The PDK used here is ASAP7 with modified .lib files: the timing, capacitance and power values were changed, while the .lef, .gds and wire RC files are unchanged. All results below are for the modified .lib, and differ from what the original PDK gives.

File: src/rtl/float_max_reduce.sv
//------------------------------------------------------------------------------
// float_max_reduce
//
// Versat functional unit computing a running and a windowed maximum over a
// stream of IEEE-754 binary32 values.
//
// After a one-cycle `run` pulse the unit waits `delay0` cycles and then takes
// one sample of `in0` on every cycle. Samples are grouped into windows of
// `amount` samples. A window length of 0 means the window never closes.
//
// Ports:
//   clk      - clock
//   rst      - synchronous, active-high reset
//   running  - accelerator running; low forces IDLE and out0 to 0
//   run      - one-cycle start pulse; loads delay0 and restarts the reduction
//   in0      - input float stream (one sample per cycle while accumulating)
//   delay0   - cycles to wait after run before the first sample
//   amount   - window length in samples (0 = unbounded)
//   out0     - running max of the current window (one cycle latency)
//   out1     - max of the last completed window, held until the next closes
//   done     - one-cycle pulse in the cycle out1 updates
//
// Optional feature macro: FLOAT_MAX_NAN_PROPAGATE_EN
//   Undefined (default): NaN samples are skipped; an all-NaN window closes
//                        with -inf.
//   Defined:             any NaN in a window makes out0 and the closing out1
//                        read as the canonical quiet NaN 32'h7FC0_0000.
//------------------------------------------------------------------------------
module float_max_reduce #(
  parameter int DELAY_W = 32,
  parameter int DATA_W  = 32
) (
  input  logic               clk,
  input  logic               rst,
  input  logic               running,
  input  logic               run,
  input  logic [DATA_W-1:0]  in0,
  input  logic [DELAY_W-1:0] delay0,
  input  logic [31:0]        amount,
  output logic [DATA_W-1:0]  out0,
  output logic [DATA_W-1:0]  out1,
  output logic               done
);

  localparam logic [31:0] NEG_INF = 32'hFF80_0000;
  localparam logic [31:0] QNAN    = 32'h7FC0_0000;

  typedef enum logic [1:0] {
    ST_IDLE = 2'd0,
    ST_WAIT = 2'd1,
    ST_ACC  = 2'd2
  } state_t;

  // Monotonic ordering key: larger unsigned key means larger float.
  // Negative values have all bits flipped so larger magnitude sorts lower;
  // positive values get the top bit set so they sort above every negative.
  function automatic logic [31:0] order_key(input logic [31:0] x);
    return x[31] ? ~x : (x | 32'h8000_0000);
  endfunction

  function automatic logic is_nan(input logic [31:0] x);
    return (x[30:23] == 8'hFF) && (x[22:0] != 23'd0);
  endfunction

  // Keeps the current value on a tie.
  function automatic logic [31:0] fmax_keep(input logic [31:0] cur,
                                            input logic [31:0] x);
    return (order_key(x) > order_key(cur)) ? x : cur;
  endfunction

  state_t             state_q,   state_d;
  logic [DELAY_W-1:0] delay_q,   delay_d;
  logic [31:0]        count_q,   count_d;
  logic [31:0]        cur_max_q, cur_max_d;
  logic [31:0]        out1_q,    out1_d;
  logic               done_q,    done_d;
  logic               sample_nan_s;
  logic               window_close_s;
`ifdef FLOAT_MAX_NAN_PROPAGATE_EN
  logic               nan_seen_q, nan_seen_d;
`endif

  // Next-state computation for the control FSM and reduction datapath.
  always_comb begin
    state_d        = state_q;
    delay_d        = delay_q;
    count_d        = count_q;
    cur_max_d      = cur_max_q;
    out1_d         = out1_q;
    done_d         = 1'b0;
    sample_nan_s   = is_nan(in0);
    window_close_s = (amount != 32'd0) &&
                     (({1'b0, count_q} + 33'd1) == {1'b0, amount});
`ifdef FLOAT_MAX_NAN_PROPAGATE_EN
    nan_seen_d     = nan_seen_q;
`endif

    if (!running) begin
      state_d = ST_IDLE;
    end else if (run) begin
      delay_d   = delay0;
      count_d   = 32'd0;
      cur_max_d = 32'd0;
`ifdef FLOAT_MAX_NAN_PROPAGATE_EN
      nan_seen_d = 1'b0;
`endif
      // A zero delay skips WAIT so the first sample is the next cycle.
      state_d   = (delay0 == '0) ? ST_ACC : ST_WAIT;
    end else begin
      case (state_q)
        ST_IDLE: begin
          state_d = ST_IDLE;
        end
        ST_WAIT: begin
          delay_d = delay_q - DELAY_W'(1);
          if (delay_q <= DELAY_W'(1)) begin
            state_d = ST_ACC;
          end else begin
            state_d = ST_WAIT;
          end
        end
        ST_ACC: begin
          // A NaN opening a window seeds -inf: every real sample compares
          // >= -inf, so this is equivalent to skipping it, and an all-NaN
          // window naturally closes with -inf.
          if (count_q == 32'd0) begin
            cur_max_d = sample_nan_s ? NEG_INF : in0;
          end else if (sample_nan_s) begin
            cur_max_d = cur_max_q;
          end else begin
            cur_max_d = fmax_keep(cur_max_q, in0);
          end
`ifdef FLOAT_MAX_NAN_PROPAGATE_EN
          nan_seen_d = ((count_q == 32'd0) ? 1'b0 : nan_seen_q) | sample_nan_s;
`endif
          if (window_close_s) begin
`ifdef FLOAT_MAX_NAN_PROPAGATE_EN
            out1_d = nan_seen_d ? QNAN : cur_max_d;
`else
            out1_d = cur_max_d;
`endif
            done_d  = 1'b1;
            count_d = 32'd0;
          end else if (count_q != 32'hFFFF_FFFF) begin
            count_d = count_q + 32'd1;
          end else begin
            count_d = count_q;
          end
        end
        default: begin
          state_d = ST_IDLE;
        end
      endcase
    end
  end

  // State registers with synchronous reset.
  always_ff @(posedge clk) begin
    if (rst) begin
      state_q   <= ST_IDLE;
      delay_q   <= '0;
      count_q   <= 32'd0;
      cur_max_q <= 32'd0;
      out1_q    <= 32'd0;
      done_q    <= 1'b0;
`ifdef FLOAT_MAX_NAN_PROPAGATE_EN
      nan_seen_q <= 1'b0;
`endif
    end else begin
      state_q   <= state_d;
      delay_q   <= delay_d;
      count_q   <= count_d;
      cur_max_q <= cur_max_d;
      out1_q    <= out1_d;
      done_q    <= done_d;
`ifdef FLOAT_MAX_NAN_PROPAGATE_EN
      nan_seen_q <= nan_seen_d;
`endif
    end
  end

  // out0 is gated by the live running input so it drops to 0 immediately.
`ifdef FLOAT_MAX_NAN_PROPAGATE_EN
  assign out0 = (running && (state_q == ST_ACC)) ?
                (nan_seen_q ? QNAN : cur_max_q) : 32'd0;
`else
  assign out0 = (running && (state_q == ST_ACC)) ? cur_max_q : 32'd0;
`endif
  assign out1 = out1_q;
  assign done = done_q;

endmodule

File: config.mk
export PLATFORM = asap7
export DESIGN_NAME = float_max_reduce
export DESIGN_NICKNAME = d
export VERILOG_FILES = /design/src/rtl/float_max_reduce.sv
export SDC_FILE = /design/constraint.sdc
export NUM_CORES = 1
export LEC_CHECK = 0
export BUFFER_PORTS_ARGS = -buffer_cell BUFx2_ASAP7_75t_R
export CORE_UTILIZATION = 50
export CORNER = TC
export CTS_BUF_LIST = BUFx4_ASAP7_75t_R
export DETAILED_ROUTE_END_ITERATION = 8
export PLACE_DENSITY_LB_ADDON = 0.1
export SYNTH_ARGS = -nofsm -noshare
export SYNTH_HDL_FRONTEND = slang
export SYNTH_SLANG_ARGS = --single-unit
export TC_NLDM_LIB_FILES = /design/modified/asap7sc7p5t_AO_RVT_TT_nldm_211120.lib /design/modified/asap7sc7p5t_INVBUF_RVT_TT_nldm_220122.lib /design/modified/asap7sc7p5t_OA_RVT_TT_nldm_211120.lib /design/modified/asap7sc7p5t_SIMPLE_RVT_TT_nldm_211120.lib /design/modified/asap7sc7p5t_SEQ_RVT_TT_nldm_220123.lib
File: constraint.sdc
# times in ps, capacitances in fF
create_clock -name clk -period 1390 [get_ports clk]
set_input_delay 347.5 -clock clk [delete_from_list [all_inputs] [get_ports clk]]
set_output_delay 347.5 -clock clk [all_outputs]
set_load 1 [all_outputs]
File: asap7_excerpts/config.mk
# Excerpt of asap7/config.mk
# A value set with ?= is a default, which the design's own settings replace.
export DONT_USE_CELLS          = *x1p*_ASAP7* *xp*_ASAP7*
export DONT_USE_CELLS          += SDF* ICG*
export IO_PLACER_H             ?= M4
export IO_PLACER_V             ?= M5
export PLACE_DENSITY ?= 0.60
export MIN_ROUTING_LAYER       ?= M2
export MIN_CLK_ROUTING_LAYER   ?= M4
export MAX_ROUTING_LAYER       ?= M7
File: asap7_excerpts/tech.lef
# Excerpt of asap7/lef/asap7_tech_1x_201209.lef
LAYER M2
  TYPE ROUTING ;
  DIRECTION HORIZONTAL ;
  WIDTH 0.018 ;
  PITCH 0.045 0.036 ;
END M2
LAYER M3
  TYPE ROUTING ;
  DIRECTION VERTICAL ;
  PITCH 0.036 ;
  WIDTH 0.018 ;
END M3
LAYER M4
  TYPE ROUTING ;
  DIRECTION HORIZONTAL ;
  PITCH 0.048 ;
  WIDTH 0.024 ;
END M4
LAYER M5
  TYPE ROUTING ;
  DIRECTION VERTICAL ;
  PITCH 0.048 ;
  WIDTH 0.024 ;
END M5
LAYER M6
  TYPE ROUTING ;
  DIRECTION HORIZONTAL ;
  PITCH 0.064 ;
  WIDTH 0.032 ;
END M6
LAYER M7
  TYPE ROUTING ;
  DIRECTION VERTICAL ;
  PITCH 0.064 ;
  WIDTH 0.032 ;
  TYPE ROUTING ;
  DIRECTION VERTICAL ;
END M7
# Excerpt of asap7/lef/asap7sc7p5t_28_R_1x_220121a.lef
SITE asap7sc7p5t
  CLASS CORE ;
  SIZE 0.054 BY 0.270 ;
END asap7sc7p5t
File: asap7_excerpts/setRC.tcl
# Excerpt of asap7/setRC.tcl
# Resistance in kohm and capacitance in fF, per um of wire. Final timing uses extracted values instead.
set_layer_rc -layer M2 -resistance 4.62311E-02 -capacitance 1.84542E-01
set_layer_rc -layer M3 -resistance 3.63251E-02 -capacitance 1.53955E-01
set_layer_rc -layer M4 -resistance 2.03083E-02 -capacitance 1.89434E-01
set_layer_rc -layer M5 -resistance 1.93005E-02 -capacitance 1.71593E-01
set_layer_rc -layer M6 -resistance 1.18619E-02 -capacitance 1.76146E-01
set_layer_rc -layer M7 -resistance 1.25311E-02 -capacitance 1.47030E-01
set_wire_rc -signal -resistance 3.23151E-02 -capacitance 1.73323E-01
set_wire_rc -clock -resistance 5.13971E-02 -capacitance 1.44549E-01
File: asap7_excerpts/modified/cells.lib
/* modified .lib: these are not the original PDK's values */
/* An excerpt, not the whole library; the values are the modified ones that the flow read. It holds,
   for a selection of cell families, the type with the most instances after synthesis (run 1). It
   also covers part of the worst setup path after synthesis (run 1). Delay tables are given for some
   arcs of that path, cut to the rows and columns near its slews and loads. Further tables are
   examples, with their first few index points only. Units and nominal conditions, the same in each
   file, are given once. Other cells, attributes and tables are omitted. */
/* /design/modified/asap7sc7p5t_AO_RVT_TT_nldm_211120.lib (modified) */
library (asap7sc7p5t_AO_RVT_TT_nldm_211120) {
  delay_model : table_lookup;
  capacitive_load_unit (1,ff);
  leakage_power_unit : "1pW";
  time_unit : "1ps";
  voltage_unit : "1V";
  nom_voltage : 0.7;
  lu_table_template (delay_template_7x7_x1) {
    variable_1 : input_net_transition;
    variable_2 : total_output_net_capacitance;
  }
  power_lut_template (power_template_7x7_x1) {
    variable_1 : input_transition_time;
    variable_2 : total_output_net_capacitance;
  }
  cell (AO21x1_ASAP7_75t_R) {
    area : 0.08748;
    leakage_power () {
      value : 101.92;
    }
    pin (Y) {
      direction : output;
      function : "(A1 * A2) + (B)";
      max_capacitance : 46.08;
      timing () {
        related_pin : "A1";
        timing_sense : positive_unate;
        timing_type : combinational;
        cell_rise (delay_template_7x7_x1) {
          index_1 ("5, 10");
          index_2 ("0.72, 1.44, 2.88");
          values ( \
            "16.4919, 19.7289, 25.6107", \
            "17.5878, 20.8231, 26.6996" \
          );
        }
      }
      internal_power () {
        related_pin : "B";
        when : "(!A1 * !A2)";
        rise_power (power_template_7x7_x1) {
          index_1 ("5, 10, 20");
          index_2 ("0.72, 1.44, 2.88");
          values ( \
            "0.119265, 0.124049, 0.127965", \
            "0.114356, 0.11887, 0.12293", \
            "0.109546, 0.11335, 0.118474" \
          );
        }
      }
    }
    pin (A1) {
      direction : input;
      capacitance : 0.656109;
    }
    pin (A2) {
      direction : input;
      capacitance : 0.672624;
    }
    pin (B) {
      direction : input;
      capacitance : 0.67347;
    }
  }
}
/* /design/modified/asap7sc7p5t_INVBUF_RVT_TT_nldm_220122.lib (modified) */
library (asap7sc7p5t_INVBUF_RVT_TT_nldm_211120) {
  lu_table_template (delay_template_7x7_x1) {
    variable_1 : input_net_transition;
    variable_2 : total_output_net_capacitance;
  }
  cell (BUFx2_ASAP7_75t_R) {
    area : 0.0729;
    leakage_power () {
      value : 87.3126;
    }
    pin (Y) {
      direction : output;
      function : "A";
      max_capacitance : 92.16;
      timing () {
        related_pin : "A";
        timing_sense : positive_unate;
        timing_type : combinational;
        cell_rise (delay_template_7x7_x1) {
          index_1 ("5, 10");
          index_2 ("2.88, 5.76, 11.52, 23.04");
          values ( \
            "19.47, 25.2144, 36.212, 57.9243", \
            "21.1121, 26.9619, 37.894, 59.5823" \
          );
        }
        cell_fall (delay_template_7x7_x1) {
          index_1 ("10, 20, 40");
          index_2 ("5.76, 11.52, 23.04");
          values ( \
            "27.0637, 36.2585, 54.1845", \
            "30.4147, 39.7064, 57.6236", \
            "36.7704, 46.0022, 63.8397" \
          );
        }
      }
    }
    pin (A) {
      direction : input;
      capacitance : 0.780047;
    }
  }
  cell (INVx1_ASAP7_75t_R) {
    area : 0.04374;
    leakage_power () {
      value : 32.7416;
    }
    pin (Y) {
      direction : output;
      function : "!A";
      max_capacitance : 46.08;
      timing () {
        related_pin : "A";
        timing_sense : negative_unate;
        timing_type : combinational;
        cell_fall (delay_template_7x7_x1) {
          index_1 ("20, 40");
          index_2 ("0.72, 1.44");
          values ( \
            "7.7817, 10.2982", \
            "10.2171, 13.7234" \
          );
        }
      }
    }
    pin (A) {
      direction : input;
      capacitance : 0.644725;
    }
  }
}
/* /design/modified/asap7sc7p5t_OA_RVT_TT_nldm_211120.lib (modified) */
library (asap7sc7p5t_OA_RVT_TT_nldm_211120) {
  lu_table_template (delay_template_7x7_x1) {
    variable_1 : input_net_transition;
    variable_2 : total_output_net_capacitance;
  }
  cell (OAI22x1_ASAP7_75t_R) {
    area : 0.1458;
    leakage_power () {
      value : 124.92;
    }
    pin (Y) {
      direction : output;
      function : "(!A1 * !A2) + (!B1 * !B2)";
      max_capacitance : 46.08;
      timing () {
        related_pin : "A1";
        timing_sense : negative_unate;
        timing_type : combinational;
        cell_rise (delay_template_7x7_x1) {
          index_1 ("5, 10");
          index_2 ("0.72, 1.44");
          values ( \
            "7.84632, 10.0925", \
            "8.7929, 11.0458" \
          );
        }
      }
    }
    pin (A1) {
      direction : input;
      capacitance : 1.35924;
    }
    pin (A2) {
      direction : input;
      capacitance : 1.53441;
    }
    pin (B1) {
      direction : input;
      capacitance : 1.24301;
    }
    pin (B2) {
      direction : input;
      capacitance : 1.42467;
    }
  }
}
/* /design/modified/asap7sc7p5t_SIMPLE_RVT_TT_nldm_211120.lib (modified) */
library (asap7sc7p5t_SIMPLE_RVT_TT_nldm_211120) {
  lu_table_template (delay_template_7x7_x1) {
    variable_1 : input_net_transition;
    variable_2 : total_output_net_capacitance;
  }
  power_lut_template (power_template_7x7_x1) {
    variable_1 : input_transition_time;
    variable_2 : total_output_net_capacitance;
  }
  cell (AND3x1_ASAP7_75t_R) {
    area : 0.08748;
    leakage_power () {
      value : 67.5092;
    }
    pin (Y) {
      direction : output;
      function : "(A * B * C)";
      max_capacitance : 46.08;
      timing () {
        related_pin : "A";
        timing_sense : positive_unate;
        timing_type : combinational;
        cell_rise (delay_template_7x7_x1) {
          index_1 ("5, 10, 20");
          index_2 ("0.72, 1.44, 2.88");
          values ( \
            "22.5603, 26.4562, 33.1188", \
            "23.895, 27.8396, 34.4257", \
            "26.8471, 30.6782, 37.3293" \
          );
        }
      }
    }
    pin (A) {
      direction : input;
      capacitance : 0.861042;
    }
    pin (B) {
      direction : input;
      capacitance : 0.807402;
    }
    pin (C) {
      direction : input;
      capacitance : 0.806343;
    }
  }
  cell (MAJx2_ASAP7_75t_R) {
    area : 0.13122;
    leakage_power () {
      value : 117.985;
    }
    pin (Y) {
      direction : output;
      function : "(A * B) + (A * C) + (B * C)";
      max_capacitance : 92.16;
      timing () {
        related_pin : "A";
        timing_sense : positive_unate;
        timing_type : combinational;
        cell_rise (delay_template_7x7_x1) {
          index_1 ("5, 10, 20");
          index_2 ("1.44, 2.88, 5.76");
          values ( \
            "25.7317, 30.2977, 38.0504", \
            "27.4833, 32.0402, 39.7925", \
            "31.3242, 35.8633, 43.6147" \
          );
        }
      }
    }
    pin (A) {
      direction : input;
      capacitance : 0.60957;
    }
    pin (B) {
      direction : input;
      capacitance : 1.15026;
    }
    pin (C) {
      direction : input;
      capacitance : 0.97819;
    }
  }
  cell (NAND2x1_ASAP7_75t_R) {
    area : 0.08748;
    leakage_power () {
      value : 40.1436;
    }
    pin (Y) {
      direction : output;
      function : "(!A) + (!B)";
      max_capacitance : 46.08;
      timing () {
        related_pin : "A";
        timing_sense : negative_unate;
        timing_type : combinational;
        cell_rise (delay_template_7x7_x1) {
          index_1 ("5, 10");
          index_2 ("0.72, 1.44, 2.88");
          values ( \
            "11.9337, 15.3425, 21.9912", \
            "13.9064, 17.4271, 24.0536" \
          );
        }
      }
    }
    pin (A) {
      direction : input;
      capacitance : 1.33675;
    }
    pin (B) {
      direction : input;
      capacitance : 1.33695;
    }
  }
  cell (NOR2x1_ASAP7_75t_R) {
    area : 0.08748;
    leakage_power () {
      value : 38.5695;
    }
    pin (Y) {
      direction : output;
      function : "(!A * !B)";
      max_capacitance : 46.08;
      timing () {
        related_pin : "B";
        timing_sense : negative_unate;
        timing_type : combinational;
        cell_rise (delay_template_7x7_x1) {
          index_1 ("20, 40, 80");
          index_2 ("0.72, 1.44");
          values ( \
            "14.4879, 18.6737", \
            "18.4972, 24.0884", \
            "23.4824, 31.1024" \
          );
        }
      }
    }
    pin (A) {
      direction : input;
      capacitance : 1.14155;
    }
    pin (B) {
      direction : input;
      capacitance : 1.15959;
    }
  }
  cell (OR3x1_ASAP7_75t_R) {
    area : 0.08748;
    pin (Y) {
      direction : output;
      function : "(A) + (B) + (C)";
      max_capacitance : 46.08;
      timing () {
        related_pin : "C";
        timing_sense : positive_unate;
        timing_type : combinational;
        cell_fall (delay_template_7x7_x1) {
          index_1 ("5, 10, 20, 40");
          index_2 ("0.72, 1.44, 2.88");
          values ( \
            "30.7567, 34.6893, 41.225", \
            "31.9814, 35.9379, 42.4831", \
            "34.2788, 38.2297, 44.7479", \
            "38.3354, 42.3254, 48.8886" \
          );
        }
      }
    }
    pin (A) {
      direction : input;
      capacitance : 0.615169;
    }
    pin (B) {
      direction : input;
      capacitance : 0.575184;
    }
    pin (C) {
      direction : input;
      capacitance : 0.575482;
    }
  }
  cell (OR4x1_ASAP7_75t_R) {
    area : 0.10206;
    leakage_power () {
      value : 35.5308;
    }
    pin (Y) {
      direction : output;
      function : "(A) + (B) + (C) + (D)";
      max_capacitance : 46.08;
    }
    pin (A) {
      direction : input;
      capacitance : 0.620022;
    }
    pin (B) {
      direction : input;
      capacitance : 0.573929;
    }
    pin (C) {
      direction : input;
      capacitance : 0.569688;
    }
    pin (D) {
      direction : input;
      capacitance : 0.589921;
    }
  }
  cell (XNOR2x2_ASAP7_75t_R) {
    area : 0.16038;
    leakage_power () {
      value : 115.903;
    }
    pin (Y) {
      direction : output;
      function : "(A * B) + (!A * !B)";
      max_capacitance : 92.16;
      timing () {
        related_pin : "A";
        timing_sense : positive_unate;
        timing_type : combinational;
        when : "B";
        cell_rise (delay_template_7x7_x1) {
          index_1 ("5, 10");
          index_2 ("1.44, 2.88");
          values ( \
            "20.1097, 23.5035", \
            "21.17, 24.5633" \
          );
        }
      }
      internal_power () {
        related_pin : "B";
        when : "!A";
        rise_power (power_template_7x7_x1) {
          index_1 ("5, 10, 20");
          index_2 ("1.44, 2.88, 5.76");
          values ( \
            "0.60232, 0.611961, 0.621434", \
            "0.59745, 0.606691, 0.615818", \
            "0.590279, 0.59952, 0.609166" \
          );
        }
      }
    }
    pin (A) {
      direction : input;
      capacitance : 1.0991;
    }
    pin (B) {
      direction : input;
      capacitance : 1.06259;
    }
  }
}
/* /design/modified/asap7sc7p5t_SEQ_RVT_TT_nldm_220123.lib (modified) */
library (asap7sc7p5t_SEQ_RVT_TT_nldm_220123) {
  lu_table_template (delay_template_7x7) {
    variable_1 : input_net_transition;
    variable_2 : total_output_net_capacitance;
  }
  power_lut_template (passive_power_template_7x1) {
    variable_1 : input_transition_time;
  }
  cell (DFFHQNx1_ASAP7_75t_R) {
    area : 0.2916;
    leakage_power () {
      value : 147.032;
    }
    pin (QN) {
      direction : output;
      function : "IQN";
      max_capacitance : 46.08;
      timing () {
        related_pin : "CLK";
        timing_sense : non_unate;
        timing_type : rising_edge;
        cell_rise (delay_template_7x7) {
          index_1 ("5, 10, 20");
          index_2 ("0.72, 1.44");
          values ( \
            "41.7282, 46.0651", \
            "43.2641, 47.6058", \
            "46.1639, 50.507" \
          );
        }
      }
    }
    pin (CLK) {
      direction : input;
      capacitance : 0.588673;
      internal_power () {
        when : "(!D * !QN)";
        fall_power (passive_power_template_7x1) {
          index_1 ("5, 10, 20");
          values ( \
            "0.52793, 0.524773, 0.519346" \
          );
        }
      }
    }
    pin (D) {
      direction : input;
      capacitance : 0.692939;
    }
    ff (IQN,IQNN) {
      clocked_on : "CLK";
      next_state : "!D";
    }
  }
}
Results with the modified .lib:
# Use of the excerpt's cells after synthesis (run 1)
# synth_cells_by_type
lib_cell	count	area_um2
DFFHQNx1	131	38.200
INVx1	130	5.686
AO21x1	100	8.748
BUFx2	76	5.540
NAND2x1	72	6.299
XNOR2x2	65	10.425
AND3x1	58	5.074
NOR2x1	55	4.811
OR4x1	50	5.103
OR3x1	49	4.287
OAI22x1	34	4.957
MAJx2	2	0.262
types not in the excerpt (25)	434	54.194
total	1256	153.586

# Slew, load and delay along the worst setup path after synthesis (run 1)
# OpenSTA, ideal clock, no wires.
# synth_path_start
kind	in2out
port_arrival_ps	347.5
# synth_arcs
lib_cell	arc	edges	in_slew_ps	load_cap_fF	arc_delay_ps
BUFx2	A->Y	rise->rise	0.0	8.04	27.8
INVx1	A->Y	rise->fall	36.8	1.15	11.8
OR3x1	C->Y	fall->fall	12.8	0.78	33.0
BUFx2	A->Y	fall->fall	14.0	6.93	30.3
BUFx2	A->Y	fall->fall	26.1	11.57	41.7
NOR2x1	B->Y	fall->rise	40.6	1.00	20.8
# synth_path_end
arrival_time_ps	512.8
required_time_ps	1042.5
setup_slack_ps	529.7

Results with the modified .lib:
==> metrics.txt, run 1 <==
# TYPE chip_impl_metric gauge
chip_impl_info{name="status",value="completed"} 1
chip_impl_metric{name="slew_violations",unit=""} 0
chip_impl_metric{name="cts.repair_timing.setup_buffer_count",unit=""} 0
chip_impl_metric{name="core_region_area",unit="um2"} 302
chip_impl_metric{name="cp.required",unit="ps"} 1043
chip_impl_metric{name="synthesis.area",unit="um2"} 154
chip_impl_metric{name="grt_start_max_net_pins",unit=""} 56
chip_impl_info{name="tritoncts",value="built"} 1
chip_impl_metric{name="detail-route-antenna-nets",unit=""} 0
chip_impl_metric{name="drt_iter0_drc",unit=""} 275
chip_impl_metric{name="drc_errors",unit=""} 0
chip_impl_metric{name="finalPower",unit="mW"} 0.259
chip_impl_info{name="worst_setup_path_startpoint",value="running"} 1
chip_impl_metric{name="grt.overflow.total",unit=""} 0
chip_impl_metric{name="die_extent_in_x",unit="um"} 19.5
chip_impl_metric{name="yosysWarnings",unit=""} 1
chip_impl_metric{name="critical_path_data_arrival_time",unit="ps"} 629
chip_impl_metric{name="diodes",unit=""} 0
chip_impl_metric{name="finalCritPeriodShare",unit="%"} 70.3
chip_impl_metric{name="final.fill_count",unit=""} 1688
chip_impl_metric{name="layout-drive-gt1-share",unit="%"} 32.9
chip_impl_metric{name="drv_cap",unit=""} 0
chip_impl_metric{name="htree_levels",unit=""} 4
chip_impl_metric{name="power_density",unit="nW/um2"} 1550
chip_impl_info{name="commonest_cells_after_routing_fill_and_taps_aside",value="BUFx2_ASAP7_75t_R (163), INVx1_ASAP7_75t_R (133), DFFHQNx1_ASAP7_75t_R (130)"} 1
chip_impl_metric{name="seq_area_frac_synth",unit="%"} 24.9
chip_impl_metric{name="setup_total_negative_slack",unit="ps"} 0
chip_impl_info{name="hold_path.startpoint",value="delay_q[31]"} 1
chip_impl_metric{name="final_period_minus_worst_setup_slack",unit="ps"} 977
chip_impl_info{name="final_common_cell",value="BUFx2_ASAP7_75t_R"} 1
chip_impl_info{name="startpoint_type",value="input port"} 1
chip_impl_info{name="grt.busiest_layer",value="M2"} 1
chip_impl_metric{name="regToRegSetupSlack",unit="ps"} 624
chip_impl_metric{name="global_route.usage.m2",unit="%"} 26.0
chip_impl_info{name="cp-end-kind",value="primary output"} 1
chip_impl_metric{name="leakagePower",unit="nW"} 92.6
chip_impl_info{name="clock_tree.root_cell",value="BUFx4_ASAP7_75t_R"} 1
chip_impl_info{name="synth_top_flop_cell",value="DFFHQNx1_ASAP7_75t_R"} 1
chip_impl_metric{name="layout-area-overhead-vs-synth",unit="%"} 8.64
chip_impl_metric{name="grt_util_m3",unit="%"} 23.3
chip_impl_metric{name="detailedPlacementHpwl",unit="um"} 2560
chip_impl_info{name="min-delay-path-class",value="reg -> reg"} 1
chip_impl_metric{name="io_pins",unit=""} 165
chip_impl_metric{name="route.final.wire_length",unit="um"} 3590
chip_impl_metric{name="clk_transition_reported_paths",unit="ps"} 28
chip_impl_metric{name="die_area",unit="um2"} 381
chip_impl_metric{name="worst_slew_pin_slew",unit="ps"} 242
chip_impl_metric{name="number_of_detailed_route_iterations_in_the_first_pass",unit=""} 4
chip_impl_info{name="crit-reg2reg-capture",value="out1[30]"} 1
chip_impl_metric{name="postSynthRegisterBits",unit=""} 131
chip_impl_info{name="critical_path.reg2reg.startpoint",value="count_q[1]"} 1
chip_impl_metric{name="maxClockFrequency",unit="MHz"} 1020
chip_impl_metric{name="routedWlPerCell",unit="um"} 2.38
chip_impl_metric{name="clk-insertion-delay-late",unit="ps"} 81
chip_impl_metric{name="synth.net_count",unit=""} 1356
chip_impl_metric{name="peak_supply_drop",unit="V"} 0.000520
chip_impl_metric{name="number_of_clock_sinks_seen_by_cts",unit=""} 131
chip_impl_metric{name="holdBufCountCts",unit=""} 0
chip_impl_metric{name="reg2regPathDepth",unit=""} 11
chip_impl_metric{name="placement.io_buffers",unit=""} 164
chip_impl_metric{name="synthesis.instances",unit=""} 1256
chip_impl_info{name="timing.critical_path.to",value="out0[7]"} 1
chip_impl_metric{name="async_flop_share",unit="%"} 0
chip_impl_info{name="criticalPathCategory",value="in -> out"} 1
chip_impl_metric{name="post_cts_resized",unit=""} 0
chip_impl_metric{name="first_pass_grt_wire_length",unit="um"} 5580
chip_impl_metric{name="critical_path.max_fanout",unit=""} 34
chip_impl_metric{name="place.gp.congestion",unit=""} 0.554
chip_impl_metric{name="cts_made_buffers",unit=""} 17
chip_impl_metric{name="synthesis.area_per_instance",unit="um2"} 0.122
chip_impl_metric{name="detailroute.via_count",unit=""} 11959
chip_impl_metric{name="synth_cell_type_count",unit=""} 37
chip_impl_metric{name="m4_routing_resource_usage_after_global_routing",unit="%"} 2.63
chip_impl_metric{name="start_util",unit="%"} 50.8
chip_impl_metric{name="first_global_vias",unit=""} 10947
chip_impl_metric{name="grt.total_usage",unit="%"} 11.3
chip_impl_metric{name="clock_skew",unit="ps"} 7.36
chip_impl_metric{name="avgViaCountPerCell",unit=""} 7.95
chip_impl_metric{name="layout.nets",unit=""} 1464
chip_impl_metric{name="report.final.setup_viol",unit=""} 0
chip_impl_metric{name="dieHeight",unit="um"} 19.5
chip_impl_metric{name="relSlewSlack",unit="%"} 24.5
chip_impl_metric{name="cts_buffer_depth",unit=""} 2
chip_impl_metric{name="placementRows",unit=""} 64
chip_impl_info{name="grt_setup_unrepaired",value="no"} 1
chip_impl_metric{name="final_hold_viol_count",unit=""} 0
per-layer routing:
layer | vias to the layer above | wire length, um
M6 | 0 | 0
M1 | 4700 | -
M4 | 101 | 304
M7 | - | 0
M2 | 6503 | 1430
M3 | 655 | 1750
M5 | 0 | 101
where the power goes:
part	switching (mW)	total (mW)	internal (mW)
logic	0.0381	0.0698	0.0317
registers	0.00309	0.108	0.105
clock network	0.0528	0.0813	0.0285
total	0.0940	0.259	0.165
how the worst min path moves through the flow:
stage | endpoint | cells past startpoint
3_5_place_dp | delay_q[31] | 1
6_report | delay_q[31] | 1
5_1_grt | delay_q[31] | 1
2_1_floorplan | delay_q[31] | 1
3_3_place_gp | delay_q[31] | 1
4_1_cts | delay_q[31] | 1
registers in the layout, summed over array words and instances (netlist names):
signal and count:
count_q 32, cur_max_q 32, delay_q 32, done 1, out1 32, state_q 2
worst max-delay path, stage by stage:
cell,delay (ps)
BUFx2_ASAP7_75t_R,29
INVx1_ASAP7_75t_R,15
OR3x1_ASAP7_75t_R,67
BUFx3_ASAP7_75t_R,78
NOR2x1_ASAP7_75t_R,35
BUFx2_ASAP7_75t_R,28
cell usage after synthesis (36+ instances only):
| cell | n | area (um2) |
|---|---|---|
| AOI21x1_ASAP7_75t_R | 65 | 7.58 |
| NOR2x1_ASAP7_75t_R | 55 | 4.81 |
| OR4x1_ASAP7_75t_R | 50 | 5.10 |
| INVx1_ASAP7_75t_R | 130 | 5.69 |
| NAND2x1_ASAP7_75t_R | 72 | 6.30 |
| AO21x1_ASAP7_75t_R | 100 | 8.75 |
| XNOR2x2_ASAP7_75t_R | 65 | 10.4 |
| AND3x1_ASAP7_75t_R | 58 | 5.07 |
| OR3x1_ASAP7_75t_R | 49 | 4.29 |
| XOR2x2_ASAP7_75t_R | 51 | 8.18 |
| AND2x2_ASAP7_75t_R | 44 | 3.85 |
| AOI22x1_ASAP7_75t_R | 36 | 5.25 |
| DFFHQNx1_ASAP7_75t_R | 131 | 38.2 |
| BUFx2_ASAP7_75t_R | 76 | 5.54 |
area by class of cell:
cell class | instances | area [um2] | area share (%)
multi-input combinational | 909 | 103 | 61.9
sequential | 131 | 38.2 | 22.9
timing repair buffer | 175 | 13.0 | 7.79
inverter | 130 | 5.69 | 3.41
tap | 128 | 3.73 | 2.24
clock buffer | 17 | 1.74 | 1.04
clock inverter | 15 | 1.28 | 0.769
per-stage QoR:
step	hold WS [ps]	cells	cell area [um2]	utilization (%)	worst slack (ps)
after detailed placement	54.3	1473	164	54.2	423
after global placement	54.3	1473	164	54.2	429
after CTS	53.9	1505	167	55.2	423
final	53.1	1505	167	55.2	413
after global routing	54.1	1505	167	55.2	404
after floorplan	51.9	1256	154	-	530
cell families after synthesis:
| family | after synthesis | synth area share (%) |
|---|---|---|
| AO/OA/AOI/OAI | 353 | 27.8 |
| flip-flops | 131 | 24.9 |
| AND/OR/NAND/NOR | 437 | 27.0 |
| buffers and inverters | 216 | 7.94 |
| adder cells (fa/ha/maj) | 2 | 0.171 |
| XOR/XNOR | 117 | 12.2 |
No activity file was read; power rests on OpenSTA's default activity.
==> inputs of run 2 (changes only) <==
==> constraint.sdc (replaced) <==
# times in ps, capacitances in fF
create_clock -name clk -period 880 [get_ports clk]
set_input_delay 220 -clock clk [delete_from_list [all_inputs] [get_ports clk]]
set_output_delay 220 -clock clk [all_outputs]
set_load 1 [all_outputs]
Results with the modified .lib:
==> metrics.txt, run 2 (synthesis gave the netlist of run 1 again) <==
# TYPE chip_impl_metric gauge
chip_impl_metric{name="grt.overflow.total",unit=""} 0
chip_impl_info{name="commonest_cells_after_routing_fill_and_taps_aside",value="BUFx2_ASAP7_75t_R (163), INVx1_ASAP7_75t_R (132), DFFHQNx1_ASAP7_75t_R (130)"} 1
chip_impl_metric{name="number_of_detailed_route_iterations_in_the_first_pass",unit=""} 4
chip_impl_metric{name="worst_slew_pin_slew",unit="ps"} 274
chip_impl_metric{name="place_area",unit="um2"} 164
chip_impl_metric{name="finalNonFillerCells",unit=""} 1508
chip_impl_info{name="critical_path.reg2reg.startpoint",value="count_q[1]"} 1
chip_impl_metric{name="drv_cap",unit=""} 0
chip_impl_metric{name="drc_errors",unit=""} 0
chip_impl_metric{name="reg2regPathDepth",unit=""} 10
chip_impl_metric{name="dieHeight",unit="um"} 19.5
chip_impl_metric{name="critical_path.max_fanout",unit=""} 28
chip_impl_metric{name="place.gp.congestion",unit=""} 0.549
chip_impl_info{name="min-delay-path-class",value="reg -> reg"} 1
chip_impl_metric{name="placementRows",unit=""} 64
chip_impl_metric{name="placement.io_buffers",unit=""} 164
chip_impl_metric{name="multi_input_area",unit="um2"} 103
chip_impl_metric{name="die_extent_in_x",unit="um"} 19.5
chip_impl_metric{name="layout-drive-gt1-share",unit="%"} 33.1
chip_impl_info{name="cp-end-kind",value="flip-flop"} 1
chip_impl_metric{name="peak_supply_drop",unit="V"} 0.000929
chip_impl_metric{name="drt-m2-wl",unit="um"} 1400
chip_impl_metric{name="cts_buffer_depth",unit=""} 2
chip_impl_metric{name="die_area",unit="um2"} 381
chip_impl_metric{name="final_instance_area",unit="um2"} 167
chip_impl_metric{name="worst_hold_slack",unit="ps"} 53.8
chip_impl_metric{name="drt_iter0_drc",unit=""} 304
chip_impl_metric{name="cpPeakStageDelay",unit="ps"} 147
chip_impl_info{name="startpoint_type",value="flip-flop"} 1
chip_impl_metric{name="power_density",unit="nW/um2"} 2490
chip_impl_metric{name="final.fill_count",unit=""} 1770
chip_impl_metric{name="setup_total_negative_slack",unit="ps"} 0
chip_impl_info{name="crit-reg2reg-capture",value="out1[26]"} 1
chip_impl_info{name="clock_tree.root_cell",value="BUFx4_ASAP7_75t_R"} 1
chip_impl_metric{name="report.final.setup_viol",unit=""} 0
chip_impl_info{name="criticalPathCategory",value="reg -> reg"} 1
chip_impl_metric{name="route.final.wire_length",unit="um"} 3570
chip_impl_metric{name="htree_levels",unit=""} 4
chip_impl_metric{name="critical_path_data_arrival_time",unit="ps"} 785
chip_impl_metric{name="start_util",unit="%"} 50.8
chip_impl_metric{name="clk_transition_reported_paths",unit="ps"} 30
chip_impl_metric{name="slew_violations",unit=""} 0
chip_impl_info{name="final_common_cell",value="BUFx2_ASAP7_75t_R"} 1
chip_impl_metric{name="final_hold_viol_count",unit=""} 0
chip_impl_metric{name="first_global_vias",unit=""} 11063
chip_impl_metric{name="io_pins",unit=""} 165
chip_impl_metric{name="detailroute.via_count",unit=""} 12037
chip_impl_metric{name="seq_area",unit="um2"} 38.2
chip_impl_metric{name="layout-area-overhead-vs-synth",unit="%"} 9.05
chip_impl_info{name="critical_path.cell_chain",value="OR5x1 > OR4x1 > BUFx3 > OR3x1 > XOR2x2 > XOR2x2 > OR5x1 > OR5x1 > BUFx3 > AOI221x1"} 1
chip_impl_info{name="hold_path.startpoint",value="delay_q[31]"} 1
chip_impl_metric{name="wl_m4",unit="um"} 284
chip_impl_metric{name="post-place-cells",unit=""} 1476
chip_impl_metric{name="cts_made_buffers",unit=""} 17
chip_impl_metric{name="holdBufCountCts",unit=""} 0
chip_impl_metric{name="grt.total_usage",unit="%"} 11.2
chip_impl_metric{name="detail-route-antenna-nets",unit=""} 0
chip_impl_metric{name="diodes",unit=""} 0
chip_impl_metric{name="min_delay_path_depth",unit=""} 1
chip_impl_metric{name="core_region_area",unit="um2"} 302
chip_impl_metric{name="layout.nets",unit=""} 1467
chip_impl_metric{name="cts.repair_timing.setup_buffer_count",unit=""} 0
chip_impl_metric{name="finalCritPeriodShare",unit="%"} 81.9
chip_impl_metric{name="relSlewSlack",unit="%"} 14.4
chip_impl_metric{name="first_pass_grt_wire_length",unit="um"} 5570
chip_impl_metric{name="final_period_minus_worst_setup_slack",unit="ps"} 721
chip_impl_metric{name="m3_length",unit="um"} 1790
chip_impl_metric{name="cp.required",unit="ps"} 944
chip_impl_metric{name="grt_start_max_net_pins",unit=""} 64
chip_impl_metric{name="leakagePower",unit="nW"} 93.4
chip_impl_metric{name="clk-insertion-delay-late",unit="ps"} 82
chip_impl_metric{name="detailedPlacementHpwl",unit="um"} 2590
chip_impl_metric{name="clock_skew",unit="ps"} 7.71
chip_impl_info{name="slowest_cp_cell",value="OR5x1_ASAP7_75t_R"} 1
chip_impl_info{name="worstHoldEndpoint",value="delay_q[31]"} 1
chip_impl_metric{name="regToRegSetupSlack",unit="ps"} 159
chip_impl_info{name="tritoncts",value="built"} 1
chip_impl_metric{name="avgViaCountPerCell",unit=""} 7.98
chip_impl_info{name="status",value="completed"} 1
chip_impl_metric{name="maxClockFrequency",unit="MHz"} 1390
chip_impl_metric{name="routedWlPerCell",unit="um"} 2.37
chip_impl_metric{name="post_cts_resized",unit=""} 0
chip_impl_info{name="critPathMostFrequentCell",value="OR5x1_ASAP7_75t_R"} 1
chip_impl_info{name="grt_setup_unrepaired",value="no"} 1
chip_impl_metric{name="number_of_clock_sinks_seen_by_cts",unit=""} 131
run 2: power by group:
part	total, mW	switching, mW	internal, mW
Combinational	0.110	0.0600	0.0500
Sequential	0.170	0.00489	0.165
Clock	0.136	0.0890	0.0474
Total	0.417	0.154	0.263
run 2: stage by stage:
stage	setup WS, ps	utilization, %	power [mW]
final	159	55.4	0.417
after global routing	139	55.4	0.428
after CTS	160	55.4	0.418
after detailed placement	144	54.3	0.287
after global placement	148	54.3	0.287
after floorplan	228	-	0.267
run 2: cell type report:
| class | instances | area share [%] |
|---|---|---|
| Tap cell | 128 | 2.23 |
| Inverter | 130 | 3.40 |
| Sequential cell | 131 | 22.8 |
| Clock inverter | 15 | 0.914 |
| Timing Repair Buffer | 178 | 7.98 |
| Clock buffer | 17 | 1.04 |
| Multi-Input combinational cell | 909 | 61.6 |
run 2: routing by layer:
metal	up-vias	part of all wire (%)	global-route usage, %
M7	-	0	0
M6	0	0	0
M5	0	2.7	2.48
M4	105	7.9	2.47
M3	660	50	23.4
M2	6565	39	25.6
M1	4707	-	-
run 2: critical path, delay by kind of cell (launching register included):
kind / cells / cell delay (ps)
DFF: 1 / 78
AOI/OAI and AO/OA: 1 / 20
buffers and inverters: 2 / 111
xor gates and xnor gates: 2 / 64
and+or+nand+nor: 5 / 414
run 2: how the worst max path moves through the flow:
stage / start / end / slack (ps) / cells after the start
after floorplan: in0[31] / out1[10] / 228 / 14
after global placement: in0[31] / out1[7] / 148 / 12
after detailed placement: in0[31] / out1[4] / 144 / 12
after CTS: count_q[1] / out1[26] / 160 / 10
after global routing: count_q[1] / out1[26] / 139 / 10
final: count_q[1] / out1[26] / 159 / 10
==> inputs of run 3 (changes only) <==
==> constraint.sdc (replaced) <==
# times in ps, capacitances in fF
create_clock -name clk -period 670 [get_ports clk]
set_input_delay 167.5 -clock clk [delete_from_list [all_inputs] [get_ports clk]]
set_output_delay 167.5 -clock clk [all_outputs]
set_load 1 [all_outputs]
Results with the modified .lib:
==> metrics.txt, run 3 (synthesis gave the netlist of run 1 again) <==
# TYPE chip_impl_metric gauge
chip_impl_metric{name="die_area",unit="um2"} 381
chip_impl_metric{name="setup_total_negative_slack",unit="ps"} 0
chip_impl_metric{name="route.final.wire_length",unit="um"} 3580
chip_impl_info{name="criticalPathCategory",value="reg -> reg"} 1
chip_impl_metric{name="clk-insertion-delay-late",unit="ps"} 81
chip_impl_metric{name="finalCritPeriodShare",unit="%"} 89.4
chip_impl_metric{name="layout-area-overhead-vs-synth",unit="%"} 9.66
chip_impl_metric{name="detailedPlacementHpwl",unit="um"} 2610
chip_impl_info{name="min-delay-path-class",value="reg -> reg"} 1
chip_impl_metric{name="min_delay_path_depth",unit=""} 1
chip_impl_metric{name="first_global_vias",unit=""} 11173
chip_impl_info{name="cp-end-kind",value="flip-flop"} 1
chip_impl_metric{name="post_cts_resized",unit=""} 0
chip_impl_metric{name="placementRows",unit=""} 64
chip_impl_info{name="crit-reg2reg-capture",value="count_q[17]"} 1
chip_impl_metric{name="regToRegSetupSlack",unit="ps"} 71
chip_impl_metric{name="slew_violations",unit=""} 0
chip_impl_metric{name="drv_cap",unit=""} 0
chip_impl_metric{name="htree_levels",unit=""} 4
chip_impl_metric{name="critical_path_data_arrival_time",unit="ps"} 676
chip_impl_metric{name="cp.required",unit="ps"} 747
chip_impl_metric{name="clk_transition_reported_paths",unit="ps"} 29
chip_impl_metric{name="holdBufCountCts",unit=""} 0
chip_impl_metric{name="final.fill_count",unit=""} 1706
chip_impl_metric{name="relSlewSlack",unit="%"} 25.2
chip_impl_metric{name="final_period_minus_worst_setup_slack",unit="ps"} 599
chip_impl_metric{name="grt.total_usage",unit="%"} 11.2
chip_impl_metric{name="placement.io_buffers",unit=""} 164
chip_impl_metric{name="routedWlPerCell",unit="um"} 2.36
chip_impl_metric{name="worst_hold_slack",unit="ps"} 53.6
chip_impl_info{name="tritoncts",value="built"} 1
chip_impl_metric{name="detailroute.via_count",unit=""} 12091
chip_impl_metric{name="maxClockFrequency",unit="MHz"} 1670
chip_impl_info{name="critical_path.reg2reg.startpoint",value="count_q[1]"} 1
chip_impl_metric{name="grt_start_max_net_pins",unit=""} 56
chip_impl_metric{name="number_of_clock_sinks_seen_by_cts",unit=""} 131
chip_impl_metric{name="grt.overflow.total",unit=""} 0
chip_impl_metric{name="detail-route-antenna-nets",unit=""} 0
chip_impl_metric{name="start_util",unit="%"} 50.8
chip_impl_metric{name="core_region_area",unit="um2"} 302
chip_impl_info{name="clock_tree.root_cell",value="BUFx4_ASAP7_75t_R"} 1
chip_impl_metric{name="finalPower",unit="mW"} 0.548
chip_impl_info{name="commonest_cells_after_routing_fill_and_taps_aside",value="BUFx2_ASAP7_75t_R (163), INVx1_ASAP7_75t_R (131), DFFHQNx1_ASAP7_75t_R (130)"} 1
chip_impl_metric{name="dieHeight",unit="um"} 19.5
chip_impl_metric{name="final_util",unit="%"} 55.7
chip_impl_metric{name="place.gp.congestion",unit=""} 0.552
chip_impl_info{name="hold_path.startpoint",value="delay_q[31]"} 1
chip_impl_metric{name="final_hold_viol_count",unit=""} 0
chip_impl_info{name="grt_setup_unrepaired",value="no"} 1
chip_impl_metric{name="drc_errors",unit=""} 0
chip_impl_info{name="worstHoldEndpoint",value="delay_q[31]"} 1
chip_impl_metric{name="worst_slew_pin_slew",unit="ps"} 239
chip_impl_metric{name="cts_made_buffers",unit=""} 17
chip_impl_metric{name="first_pass_grt_wire_length",unit="um"} 5620
chip_impl_metric{name="leakagePower",unit="nW"} 94.5
chip_impl_info{name="startpoint_type",value="flip-flop"} 1
chip_impl_metric{name="die_extent_in_x",unit="um"} 19.5
chip_impl_info{name="final_common_cell",value="BUFx2_ASAP7_75t_R"} 1
chip_impl_metric{name="reg2regPathDepth",unit=""} 10
chip_impl_metric{name="peak_supply_drop",unit="V"} 0.00115
chip_impl_metric{name="drt_iter0_drc",unit=""} 262
chip_impl_metric{name="power_density",unit="nW/um2"} 3250
chip_impl_info{name="worst_setup_path_startpoint",value="count_q[1]"} 1
chip_impl_metric{name="layout.nets",unit=""} 1473
chip_impl_metric{name="critical_path.max_fanout",unit=""} 36
chip_impl_metric{name="clock_skew",unit="ps"} 7.89
chip_impl_metric{name="layout-drive-gt1-share",unit="%"} 33.5
chip_impl_metric{name="cts.repair_timing.setup_buffer_count",unit=""} 0
chip_impl_metric{name="number_of_detailed_route_iterations_in_the_first_pass",unit=""} 4
chip_impl_info{name="status",value="completed"} 1
chip_impl_metric{name="cts_buffer_depth",unit=""} 2
chip_impl_metric{name="report.final.setup_viol",unit=""} 0
chip_impl_metric{name="avgViaCountPerCell",unit=""} 7.99
chip_impl_metric{name="io_pins",unit=""} 165
chip_impl_metric{name="diodes",unit=""} 0
-- run 3: worst max path at each step --
stage	end
after floorplan	out1[10]
after global placement	out1[21]
after detailed placement	out1[19]
after CTS	out1[21]
after global routing	count_q[17]
final	count_q[17]
-- run 3: per-stage QoR --
step / setup WS [ps] / instance area [um2] / cells
floorplan: 70.8 / 154 / 1256
global placement: 55.4 / 165 / 1482
detailed placement: 50.6 / 165 / 1482
CTS: 85.2 / 168 / 1514
global route: 63.2 / 168 / 1514
finish: 71.2 / 168 / 1514
-- run 3: worst max-delay path, stage by stage (launching register included) --
cell,delay (ps)
DFFHQNx1_ASAP7_75t_R,78
OR5x1_ASAP7_75t_R,66
OR4x1_ASAP7_75t_R,59
BUFx3_ASAP7_75t_R,42
NOR3x1_ASAP7_75t_R,39
OR3x1_ASAP7_75t_R,36
AND5x1_ASAP7_75t_R,51
AND4x1_ASAP7_75t_R,44
AO31x2_ASAP7_75t_R,78
OR5x1_ASAP7_75t_R,62
AOI21x1_ASAP7_75t_R,13
-- run 3: layout make-up --
type	count	area [um2]	share of cell area (%)
timing repair buffer	184	14.1	8.39
tap	128	3.73	2.22
multi-input combinational	909	103	61.3
clock buffer	17	1.74	1.03
inverter	130	5.69	3.38
clock inverter	15	1.72	1.02
sequential	131	38.2	22.7
-- run 3: routing by layer --
layer	part of all wire (%)	GRT usage, %	routed length [um]	up-vias
M2	39	25.7	1410	6615
M4	8.1	2.37	290	87
M5	2.3	2.19	81	0
M3	50	23.7	1790	671
M7	0	0	0	-
M6	0	0	0	0
M1	-	-	-	4718
-- run 3: power breakdown --
part | internal (mW) | leakage, nW | switching, mW
clock network | 0.0619 | 2.26 | 0.117
registers | 0.217 | 18.5 | 0.00653
logic | 0.0663 | 73.8 | 0.0791
total | 0.345 | 94.5 | 0.203
